--- config.mk ---
export PLATFORM = ihp-sg13g2
export DESIGN_NAME = id_ex_stage
export DESIGN_NICKNAME = d
export VERILOG_FILES = /design/src/rtl/id_ex_stage.sv
export SDC_FILE = /design/constraint.sdc
export NUM_CORES = 1
export LEC_CHECK = 0
export BUFFER_PORTS_ARGS = -buffer_cell sg13g2_buf_4
export CELL_PAD_IN_SITES_DETAIL_PLACEMENT = 0
export CELL_PAD_IN_SITES_GLOBAL_PLACEMENT = 1
export CORE_UTILIZATION = 37
export CTS_CLUSTER_SIZE = 8
export DETAILED_ROUTE_END_ITERATION = 7
export PLACE_DENSITY_LB_ADDON = 0.1
export SYNTH_ARGS = -nofsm -noshare
export SYNTH_HDL_FRONTEND = slang
export SYNTH_SLANG_ARGS = --single-unit
--- constraint.sdc ---
create_clock -name clk -period 1.6 [get_ports clk]
set_clock_uncertainty 0.2 [all_clocks]
set_input_delay 0.08 -clock clk [delete_from_list [all_inputs] [get_ports clk]]
set_output_delay 0.08 -clock clk [all_outputs]
set_load 0.03 [all_outputs]
--- src/rtl/id_ex_stage.sv ---
// ID/EX pipeline register with operand forwarding, load-use bubbles and valid/ready flow control.
// Define ID_EX_FORWARDING_EN to forward from EX, EX/MEM and MEM/WB; otherwise hazards stall until writers retire.
module id_ex_stage #(
    parameter int DATA_WIDTH     = 32,
    parameter int REG_ADDR_WIDTH = 5
) (
    input  logic                      clk,
    input  logic                      rst,
    input  logic                      id_valid,
    output logic                      id_ready,
    input  logic [REG_ADDR_WIDTH-1:0] id_rs1_addr,
    input  logic [REG_ADDR_WIDTH-1:0] id_rs2_addr,
    input  logic [REG_ADDR_WIDTH-1:0] id_rd_addr,
    input  logic [DATA_WIDTH-1:0]     id_data_rs1,
    input  logic [DATA_WIDTH-1:0]     id_data_rs2,
    input  logic [DATA_WIDTH-1:0]     id_imm,
    input  logic                      id_alu_src,
    input  logic [1:0]                id_alu_inst,
    input  logic                      id_reg_write,
    input  logic                      id_mem_read,
    input  logic                      id_mem_write,
    input  logic                      id_branch,
    input  logic                      flush,
    input  logic                      ex_ready,
    input  logic [DATA_WIDTH-1:0]     alu_result,
    input  logic [REG_ADDR_WIDTH-1:0] exmem_rd_addr,
    input  logic                      exmem_reg_write,
    input  logic [DATA_WIDTH-1:0]     exmem_result,
    input  logic [REG_ADDR_WIDTH-1:0] memwb_rd_addr,
    input  logic                      memwb_reg_write,
    input  logic [DATA_WIDTH-1:0]     memwb_result,
    output logic                      ex_valid,
    output logic [DATA_WIDTH-1:0]     data_rs1,
    output logic [DATA_WIDTH-1:0]     source_2,
    output logic [1:0]                alu_inst,
    output logic [DATA_WIDTH-1:0]     ex_store_data,
    output logic [REG_ADDR_WIDTH-1:0] ex_rd_addr,
    output logic                      ex_reg_write,
    output logic                      ex_mem_read,
    output logic                      ex_mem_write,
    output logic                      ex_branch
);

    logic                  advance;
    logic                  hazard;
    logic                  rs2_used;
    logic [DATA_WIDTH-1:0] fwd_rs1;
    logic [DATA_WIDTH-1:0] fwd_rs2;

    assign advance  = !ex_valid || ex_ready;
    assign rs2_used = !id_alu_src || id_mem_write || id_branch;
    assign id_ready = advance && !hazard;

    // Register 0 is hard-wired, so it never matches any writer.
    function automatic logic addr_hit(input logic [REG_ADDR_WIDTH-1:0] writer,
                                      input logic [REG_ADDR_WIDTH-1:0] src);
        return (src != '0) && (writer == src);
    endfunction

`ifdef ID_EX_FORWARDING_EN
    function automatic logic [DATA_WIDTH-1:0] forward(input logic [REG_ADDR_WIDTH-1:0] src,
                                                      input logic [DATA_WIDTH-1:0]     rf);
        if (ex_valid && ex_reg_write && !ex_mem_read && addr_hit(ex_rd_addr, src))
            return alu_result;
        else if (exmem_reg_write && addr_hit(exmem_rd_addr, src))
            return exmem_result;
        else if (memwb_reg_write && addr_hit(memwb_rd_addr, src))
            return memwb_result;
        else
            return rf;
    endfunction

    always_comb begin
        hazard = 1'b0;
        if (ex_valid && ex_mem_read)
            hazard = addr_hit(ex_rd_addr, id_rs1_addr) ||
                     (rs2_used && addr_hit(ex_rd_addr, id_rs2_addr));
    end

    assign fwd_rs1 = forward(id_rs1_addr, id_data_rs1);
    assign fwd_rs2 = forward(id_rs2_addr, id_data_rs2);
`else
    // Without forwarding, any pending writer of a used source must retire first.
    function automatic logic pending(input logic [REG_ADDR_WIDTH-1:0] src);
        return (ex_valid && ex_reg_write && addr_hit(ex_rd_addr, src)) ||
               (exmem_reg_write && addr_hit(exmem_rd_addr, src)) ||
               (memwb_reg_write && addr_hit(memwb_rd_addr, src));
    endfunction

    logic unused_fwd_data;

    assign hazard          = pending(id_rs1_addr) || (rs2_used && pending(id_rs2_addr));
    assign fwd_rs1         = id_data_rs1;
    assign fwd_rs2         = id_data_rs2;
    assign unused_fwd_data = ^{alu_result, exmem_result, memwb_result};
`endif

    always_ff @(posedge clk) begin
        if (rst || flush || (advance && !(id_valid && id_ready))) begin
            ex_valid      <= 1'b0;
            data_rs1      <= '0;
            source_2      <= '0;
            alu_inst      <= '0;
            ex_store_data <= '0;
            ex_rd_addr    <= '0;
            ex_reg_write  <= 1'b0;
            ex_mem_read   <= 1'b0;
            ex_mem_write  <= 1'b0;
            ex_branch     <= 1'b0;
        end else if (advance) begin
            ex_valid      <= 1'b1;
            data_rs1      <= fwd_rs1;
            source_2      <= id_alu_src ? id_imm : fwd_rs2;
            alu_inst      <= id_alu_inst;
            ex_store_data <= fwd_rs2;
            ex_rd_addr    <= id_rd_addr;
            ex_reg_write  <= id_reg_write;
            ex_mem_read   <= id_mem_read;
            ex_mem_write  <= id_mem_write;
            ex_branch     <= id_branch;
        end
    end

endmodule

==> results of run 1 <==
## sequential cells by signal (all words and copies together) (netlist names)
| name | flops |
|---|---|
| alu_inst | 2 |
| data_rs1 | 32 |
| ex_branch | 1 |
| ex_mem_read | 1 |
| ex_mem_write | 1 |
| ex_rd_addr | 5 |
| ex_reg_write | 1 |
| ex_store_data | 32 |
| ex_valid | 1 |
| source_2 | 32 |
## logic make-up (layout without fill, tap and decap cells)
group                     count (synthesis)  in the layout  share of synthesized area
xor gates and xnor gates                 28             28                     0.0341
muxes                                    32             32                     0.0487
buffers and inverters                    90            545                     0.0841
DFF                                     108            108                      0.444
other                                     1            108                   0.000609
AOI/OAI and AO/OA                       113            113                     0.0877
and+or+nand+nor                         349            349                      0.301
## worst max-delay path by stage
stage | cells past startpoint | to | slack [ns]
after floorplan | 8 | id_ready | 0.05
after global placement | 9 | data_rs1[26] | 0.02
after detailed placement | 9 | data_rs1[26] | 0.0006
after CTS | 8 | id_ready | -0.13
after global routing | 8 | id_ready | -0.21
final | 9 | id_ready | -0.08
## worst reg2reg max path, delay by kind of cell (launching register included)
kind	cells	stage delay, ns
buffers and inverters	6	0.52
xor gates and xnor gates	1	0.11
DFF	1	0.19
and+or+nand+nor	2	0.27
AOI/OAI and AO/OA	2	0.25
## per-stage QoR
step	area, um2	instances	setup WS (ns)	total power, mW	hold slack [ns]
floorplan	12700	828	0.0480	4.19	0.0184
CTS	19800	1281	-0.135	7.15	0.0141
global placement	17000	1142	0.0202	4.62	0.0745
detailed placement	17000	1142	0.000629	4.63	0.0786
global route	20100	1283	-0.206	7.35	0.0329
finish	20100	1283	-0.0809	7.12	0.0412
## final cells by class
| class | count | area (um2) | area share |
|---|---|---|---|
| timing repair buffer | 522 | 7620 | 0.379 |
| multi-input combinational | 522 | 5630 | 0.280 |
| sequential | 108 | 5300 | 0.263 |
| tie | 108 | 784 | 0.0390 |
| clock buffer | 17 | 749 | 0.0373 |
| clock inverter | 4 | 21.8 | 0.00108 |
| inverter | 2 | 10.9 | 0.000541 |
## metal layers
layer / part of all wire / vias up / global-route usage
Metal1: - / 3725 / -
Metal2: 0.52 / 3263 / 0.238
Metal4: 0.020 / 2 / 0.00365
Metal5: 0.000028 / - / 0
Metal3: 0.46 / 84 / 0.169
## power breakdown
part	internal [mW]	switching [mW]
clock	1.50	0.798
sequential	3.76	0.0324
combinational	0.607	0.423
total	5.87	1.25
## synth_stat cells
| master | number |
|---|---|
| sg13g2_nand2b_1 | 1 |
| sg13g2_buf_16 | 2 |
| sg13g2_nor2b_1 | 2 |
| sg13g2_nor3_1 | 1 |
| sg13g2_nor4_2 | 2 |
| sg13g2_or2_1 | 1 |
| sg13g2_dfrbpq_1 | 108 |
| sg13g2_nor2_1 | 3 |
| sg13g2_xnor2_1 | 3 |
| sg13g2_nand2_1 | 113 |
| sg13g2_and2_1 | 2 |
| sg13g2_buf_2 | 15 |
| sg13g2_nor4_1 | 6 |
| sg13g2_buf_8 | 13 |
| sg13g2_or2_2 | 1 |
| sg13g2_inv_1 | 2 |
| sg13g2_buf_1 | 53 |
| sg13g2_xor2_1 | 25 |
| sg13g2_buf_4 | 5 |
| sg13g2_o21ai_1 | 108 |
| sg13g2_tiehi | 1 |
| sg13g2_a221oi_1 | 3 |
| sg13g2_and4_1 | 107 |
| sg13g2_nand4_1 | 3 |
| sg13g2_nand3_1 | 107 |
| sg13g2_mux2_1 | 32 |
| sg13g2_a22oi_1 | 2 |
## layout by cell type, fill, tap and decap left out, types with 6 or more instances in the layout
master,instances
sg13g2_nor4_1,6
sg13g2_nand2_1,113
sg13g2_buf_1,79
sg13g2_mux2_1,32
sg13g2_o21ai_1,108
sg13g2_nand3_1,107
sg13g2_tiehi,108
sg13g2_buf_4,254
sg13g2_xor2_1,25
sg13g2_buf_16,21
sg13g2_inv_1,6
sg13g2_dlygate4sd3_1,112
sg13g2_buf_2,27
sg13g2_buf_8,46
sg13g2_dfrbpq_1,105
sg13g2_and4_1,107
## what timing repair did
action | in CTS | in global routing
setup buffers | 6 | 4
setup endpoints to repair | 1 | 109
hold endpoints to repair | 108 | 0
pin swaps | 11 | 13
resized for setup | 29 | 36
hold buffers | 112 | 0
==> impl_summary.md, run 1 <==
Outcome
The run finished, with violations left. The final reports fail on fanout limit, setup timing.

Clock tree
For the worst-skew pair, the clock arrives at the later sink with an insertion delay of 0.30 ns. TritonCTS built the clock tree. After clock tree synthesis, the clock-pin slew on the worst setup and hold paths is 0.03 ns. The master cell of the clock root buffer is sg13g2_buf_8. The number of H-tree levels is 4.

Counting the buffers created by CTS gives 17. CTS saw 108 sinks. The maximum number of buffers from clock root to sink is 2.

Floorplanning
The die is 214 um wide. The tap cell count is 0. The initial core utilization is 0.375.

340 I/O pins were placed. After floorplanning, the core was sized to cover 31800 um2. The floorplan die area is 46000 um2. After floorplanning, the core was divided into 47 placement rows. The floorplan step set the die height to 214 um.

STA
The final period demand of the worst path is 1.68 ns. For this run, the top clock speed supported by timing is 0.595 GHz. The setup total negative slack is -0.855 ns. Setup repair after global routing could not meet its margin everywhere. The worst setup margin is -0.0809 ns. The number of hold violations in the final report is 0. Headroom to the max-slew limit came out at 0.887. The number of max-fanout violations in the final report was 1.

Setup violations remaining at the end of the flow were counted as 30. The count of pins over their slew limit is 0. The actual slew at the worst max-slew pin is 0.283 ns. The post-route fraction of the period consumed by the critical path is 1.05.

Drt
The initial detailed-routing violation count is 273. Dividing the detail-routed via count by the number of cells gives 5.51. For this run, the detailed router's first-pass iteration total came to 4.

The final route contains 7074 vias. The average wire per standard cell is 27.6 um. The Metal2 routed wirelength after detailed routing is 18300 um.

The number of design rule violations left after detail routing is 0. Detailed routing placed a total of 16400 um of wire on Metal3. The number of nets with antenna violations after detailed routing is 0. For this block, the routed nets add up to 35400 um of wire. Detailed routing placed a total of 707 um of wire on Metal4.

Logic synthesis
The post-synth design cell area is 11900 um2. The proportion of netlist area held by the largest area contributor is 0.444. The share of the Yosys chip area taken by registers is 0.444. The synthesized netlist contains 27 unique library cells. After synthesis the netlist holds a flip-flop and latch count of 108. Of all cell types, the one taking the most synthesized area is sg13g2_dfrbpq_1. Yosys attributes the largest share of cell area to sg13g2_dfrbpq_1 44%, sg13g2_and4_1 13%, sg13g2_o21ai_1 8.2%. The number of warnings reported in the yosys synthesis log is 1. The post-synthesis cell count is 721. A synthesized cell averages 16.5 um2.

Setup path
By instance count, the cell type seen most on the critical path is sg13g2_buf_8. The worst register-to-register path ends at source_2[2]. Across all register-to-register paths, the minimum setup slack is -0.06 ns. At the worst endpoint, the required time is 1.32 ns. The worst setup path is launched from a register. The sort of element at the end of the critical path is a primary output. Measured in cells, the most critical reg-to-reg path has a length of 11.

The worst endpoint data arrival time is 1.40 ns. The critical register-to-register path startpoint is ex_rd_addr[3]. The family with the most delay on the worst path is buffers and inverters. In this design, the stage delay of the slowest critical-path cell is 0.19 ns.

The cell with the largest stage delay on the worst path is sg13g2_dfrbpq_2. The signal on the critical path passes through buf_2, or2_2, a221oi_1, a22oi_1, buf_8, buf_4, nand2_1, nor3_2, buf_8. The worst path buffer plus inverter count is 4. The launching instance or port of the critical path is ex_rd_addr[3]. The largest driver fanout on the critical path is 8. The category of the critical setup timing path is reg -> out.

Global route
Entering global routing, the biggest net connects 17 pins. The wire length of the first global-routing pass is 52600 um. The total track usage is 0.101. The via count of the first global-routing pass is 7534.

The global-route congestion overflow total is 0. The initial antenna violation count is 0.

Final layout
The ratio of cells with drive above 1 in the final layout is 0.278. The number of fill cells is 1603. The net total in the final layout is 1512. At the end of the flow the core is filled with cells to 0.632. The area growth from synthesis to layout is 68.8%. The antenna cell count is 0.

Placement
Input and output buffers added on the ports amount to 243. The congestion estimate from routability-driven global placement came to 0.549. After legalization and detailed placement, the total HPWL measured 27600 um.

Min path
The worst hold path begins at memwb_reg_write. The worst min-delay path endpoint is data_rs1[11]. The min-delay analysis places its worst path in the category in -> reg. The worst hold path passes through 5 cells.

Job
Max-cap violations in this run came to 0.

Pwr
IR analysis of the VDD net gives a maximum drop of 0.00903 V. The power per cell area is 354 nW/um2. For this design the static power due to leakage is 922 nW.
(Power assumes the default switching activity.)
==> run 2, diff against run 1 <==
--- a/config.mk
+++ b/config.mk
@@ -9,9 +9,10 @@
 export CELL_PAD_IN_SITES_DETAIL_PLACEMENT = 0
 export CELL_PAD_IN_SITES_GLOBAL_PLACEMENT = 1
 export CORE_UTILIZATION = 37
+export CTS_BUF_LIST = sg13g2_buf_4 sg13g2_buf_8 sg13g2_buf_16
 export CTS_CLUSTER_SIZE = 8
 export DETAILED_ROUTE_END_ITERATION = 7
-export PLACE_DENSITY_LB_ADDON = 0.1
+export PLACE_DENSITY = 0.92
 export SYNTH_ARGS = -nofsm -noshare
 export SYNTH_HDL_FRONTEND = slang
 export SYNTH_SLANG_ARGS = --single-unit
==> run 2 against run 1 <==
Compared with the run above: the run still ends with fanout limit, setup timing unresolved; clock-buffer cell count did not move; wire length up 3.6%; critical path type unchanged; sequential power hardly changed; sequential cell count stayed put; global-route usage up 0.37 points; die area unchanged; combinational power is essentially flat; highest routed layer is now Metal4; via count is 2.0% higher; critical path depth shrank 1.
==> impl_summary.md, run 2 (synthesized netlist as in run 1, its figures left out) <==
Outcome
Result of the run: complete, but fails checks (unchanged). Violations in the final reports: fanout limit, setup timing (unchanged).

Clock tree
The master cell of the clock root buffer is sg13g2_buf_8 (unchanged). The maximum number of buffers from clock root to sink is 2 (unchanged). The number of H-tree levels is 4 (unchanged). The count of clock tree sinks came to 108 (unchanged). The CTS tree is done (unchanged). The number of buffers created by CTS was 17 (unchanged).

The source-to-sink clock delay at the later pin of the worst-skew pair is 0.30 ns (about the same). The clock-pin slew reported for the worst setup and hold paths after clock tree synthesis was 0.03 ns (about the same).

Job
The number of max-cap violations came to 0 (unchanged).

Final layout
Largest registers ranked by flip-flop count: data_rs1 x32, ex_store_data x32, source_2 x32 (unchanged). The area growth from synthesis to layout is 65.5% (was 68.8%). The multi-input gate area in the final layout was 5630 um2 (about the same). Leading cell types in the layout, fill and taps excluded: 251 x sg13g2_buf_4, 120 x sg13g2_buf_1, 113 x sg13g2_nand2_1 (was 254 x sg13g2_buf_4, 113 x sg13g2_nand2_1, 112 x sg13g2_dlygate4sd3_1). The final standard cell area without fillers is 19700 um2 (was 20100 um2). The antenna cell count is 0 (unchanged). The flip-flop and latch area was 5300 um2 (about the same). The number of fill cells was 1617 (was 1603). The most frequent standard cell in the layout excluding fill and tap cells is sg13g2_buf_4 (unchanged). The net total in the final layout is 1519 (was 1512). The core occupancy in the finished layout came to 0.620 (was 0.632). The ratio of cells with drive above 1 in the final layout is 0.252 (was 0.278).

STA
The setup total negative slack is -3.44 ns (was -0.855 ns). The maximum clock frequency is 0.587 GHz (was 0.595 GHz). The actual slew at the worst max-slew pin came to 0.238 ns (was 0.283 ns).

The headroom to the max-slew limit is 0.905 (was 0.887). The final period demand of the worst path is 1.71 ns (was 1.68 ns). Unrepaired setup endpoints after global routing: yes (unchanged). The number of hold violations in the final report is 0 (unchanged). The post-route fraction of the period consumed by the critical path is 1.07 (was 1.05). The total of endpoints with negative setup slack in the final report is 63 (was 30). The worst setup margin came to -0.105 ns (was -0.0809 ns). The number of max-fanout violations in the final report is 1 (unchanged). The count of pins over their slew limit came to 0 (unchanged).

Drt
The average wire per standard cell is 28.4 um (was 27.6 um). The wire length on Metal4 is 1370 um (was 707 um). The Metal3 wirelength from detailed routing was 15400 um (was 16400 um).

The number of design rule violations left after detail routing is 0 (unchanged). The aggregate routed wire length is 36600 um (was 35400 um). The uppermost layer routed is Metal4 (was Metal5).

The number of nets with antenna violations after detailed routing is 0 (unchanged). The Metal2 routed wirelength after detailed routing is 19800 um (was 18300 um). The first-pass detailed-route iteration total is 5 (was 4). The number of vias after detailed routing is 7216 (was 7074).

The via density per instance is 5.59 (was 5.51). The initial detailed-routing violation count is 486 (was 273).

Floorplanning
The floorplan die area is 46000 um2 (unchanged). The vertical die dimension is 214 um (unchanged). The site row count is 47 (unchanged). The top-level port count came to 340 (unchanged).

The die span in x is 214 um (unchanged). The initial core utilization is 0.375 (unchanged). The tap cell count is 0 (unchanged). The area inside the core boundary is 31800 um2 (unchanged).

Placement
The instance area after placement is 16700 um2 (was 17000 um2). The final weighted congestion in routability-driven placement is 0.577 (was 0.549). The number of buffers inserted by port buffering was 243 (unchanged). The detailed placement HPWL is 27400 um (was 27600 um).

Min path
The kind of path behind the tightest hold check is in -> reg (unchanged). The worst min-delay path endpoint was ex_valid (was data_rs1[11]). The number of cells traversed by the worst hold path is 4 (was 5). The startpoint of the worst hold path is id_valid (was memwb_reg_write).

Global route
The via count of the first global-routing pass is 7357 (was 7534). The largest net degree at the start of global routing came to 17 (unchanged). The global-route congestion overflow total is 0 (unchanged). The total track usage is 0.105 (was 0.101). The wire length of the first global-routing pass is 54300 um (was 52600 um). The initial antenna violation count is 0 (unchanged).

Pwr
The power per cell area is 360 nW/um2 (was 354 nW/um2). The peak supply drop came to 0.0128 V (was 0.00903 V). The static leakage power came to 937 nW (was 922 nW). The total power of the final layout is 7.10 mW (was 7.12 mW).

Setup path
The required time at the endpoint of the critical path came to 1.32 ns (about the same). The kind of launch point of the worst setup path is a register (unchanged). The worst endpoint data arrival time came to 1.43 ns (was 1.40 ns). The end of the worst register-to-register path was ex_store_data[28] (was source_2[2]). The category of the critical setup timing path is reg -> out (unchanged). The slack of the worst reg-to-reg path came to -0.11 ns (was -0.06 ns). The largest driver fanout on the critical path is 2 (was 8). The critical register-to-register path startpoint was ex_rd_addr[3] (unchanged). The number of cells on the worst reg-to-reg path is 10 (was 11).

The sort of element at the end of the critical path is a primary output (unchanged).
## run 2: changes by cell type in the layout (fill, tap and decap cells not counted), moves of 2 or more
cell                  previous run  this run
sg13g2_buf_1                    79       120
sg13g2_buf_2                    27        21
sg13g2_buf_4                   254       251
sg13g2_buf_8                    46        24
sg13g2_dlygate4sd3_1           112       110
## run 2: metrics by stage
stage / instances / hold slack [ns] / worst slack, ns
floorplan: 828 / 0.0184 / 0.0480
global placement: 1142 / 0.0750 / -0.00817
finish: 1290 / 0.00285 / -0.105
detailed placement: 1144 / 0.0783 / -0.0260
CTS: 1279 / 0.000182 / -0.135
global route: 1290 / 0.0113 / -0.196
## run 2: power by group
group / internal, mW / switching (mW) / total, mW
clock: 1.50 / 0.802 / 2.31
sequential: 3.76 / 0.0332 / 3.79
combinational: 0.580 / 0.424 / 1.00
## run 2: worst max path at each step
stage | from | to
detailed placement | ex_rd_addr[3] | source_2[29]
CTS | ex_rd_addr[1] | id_ready
floorplan | ex_rd_addr[2] | id_ready
global placement | id_rs2_addr[1] | ex_store_data[26]
finish | ex_rd_addr[3] | id_ready
global route | ex_rd_addr[3] | id_ready
## run 2: critical path: stages (launching register included)
cell and delay [ns]:
sg13g2_dfrbpq_2 0.19, sg13g2_xor2_1 0.11, sg13g2_nor4_2 0.15, sg13g2_nand4_1 0.11, sg13g2_a221oi_1 0.21, sg13g2_buf_4 0.17, sg13g2_buf_16 0.08, sg13g2_nor3_2 0.03
sg13g2_buf_8 0.09
## run 2: metal layers
layer,track usage,vias to the layer above
Metal1,-,3737
Metal4,0.00462,0
Metal3,0.158,215
Metal2,0.267,3264
Metal5,0,-
## run 2: what timing repair did
| action | in CTS | in global routing |
|---|---|---|
| hold endpoints to repair | 108 | 0 |
| setup endpoints to repair | 27 | 103 |
| hold buffers | 110 | 0 |
| setup buffers | 4 | 12 |
| pin swaps | 7 | 10 |
| gates resized for setup | 24 | 30 |
## run 2: layout make-up
type                       count  area share
timing repair buffer         529       0.366
multi-input combinational    522       0.286
sequential                   108       0.269
tie                          108      0.0397
clock buffer                  17      0.0380
clock inverter                 4     0.00110
inverter                       2    0.000552
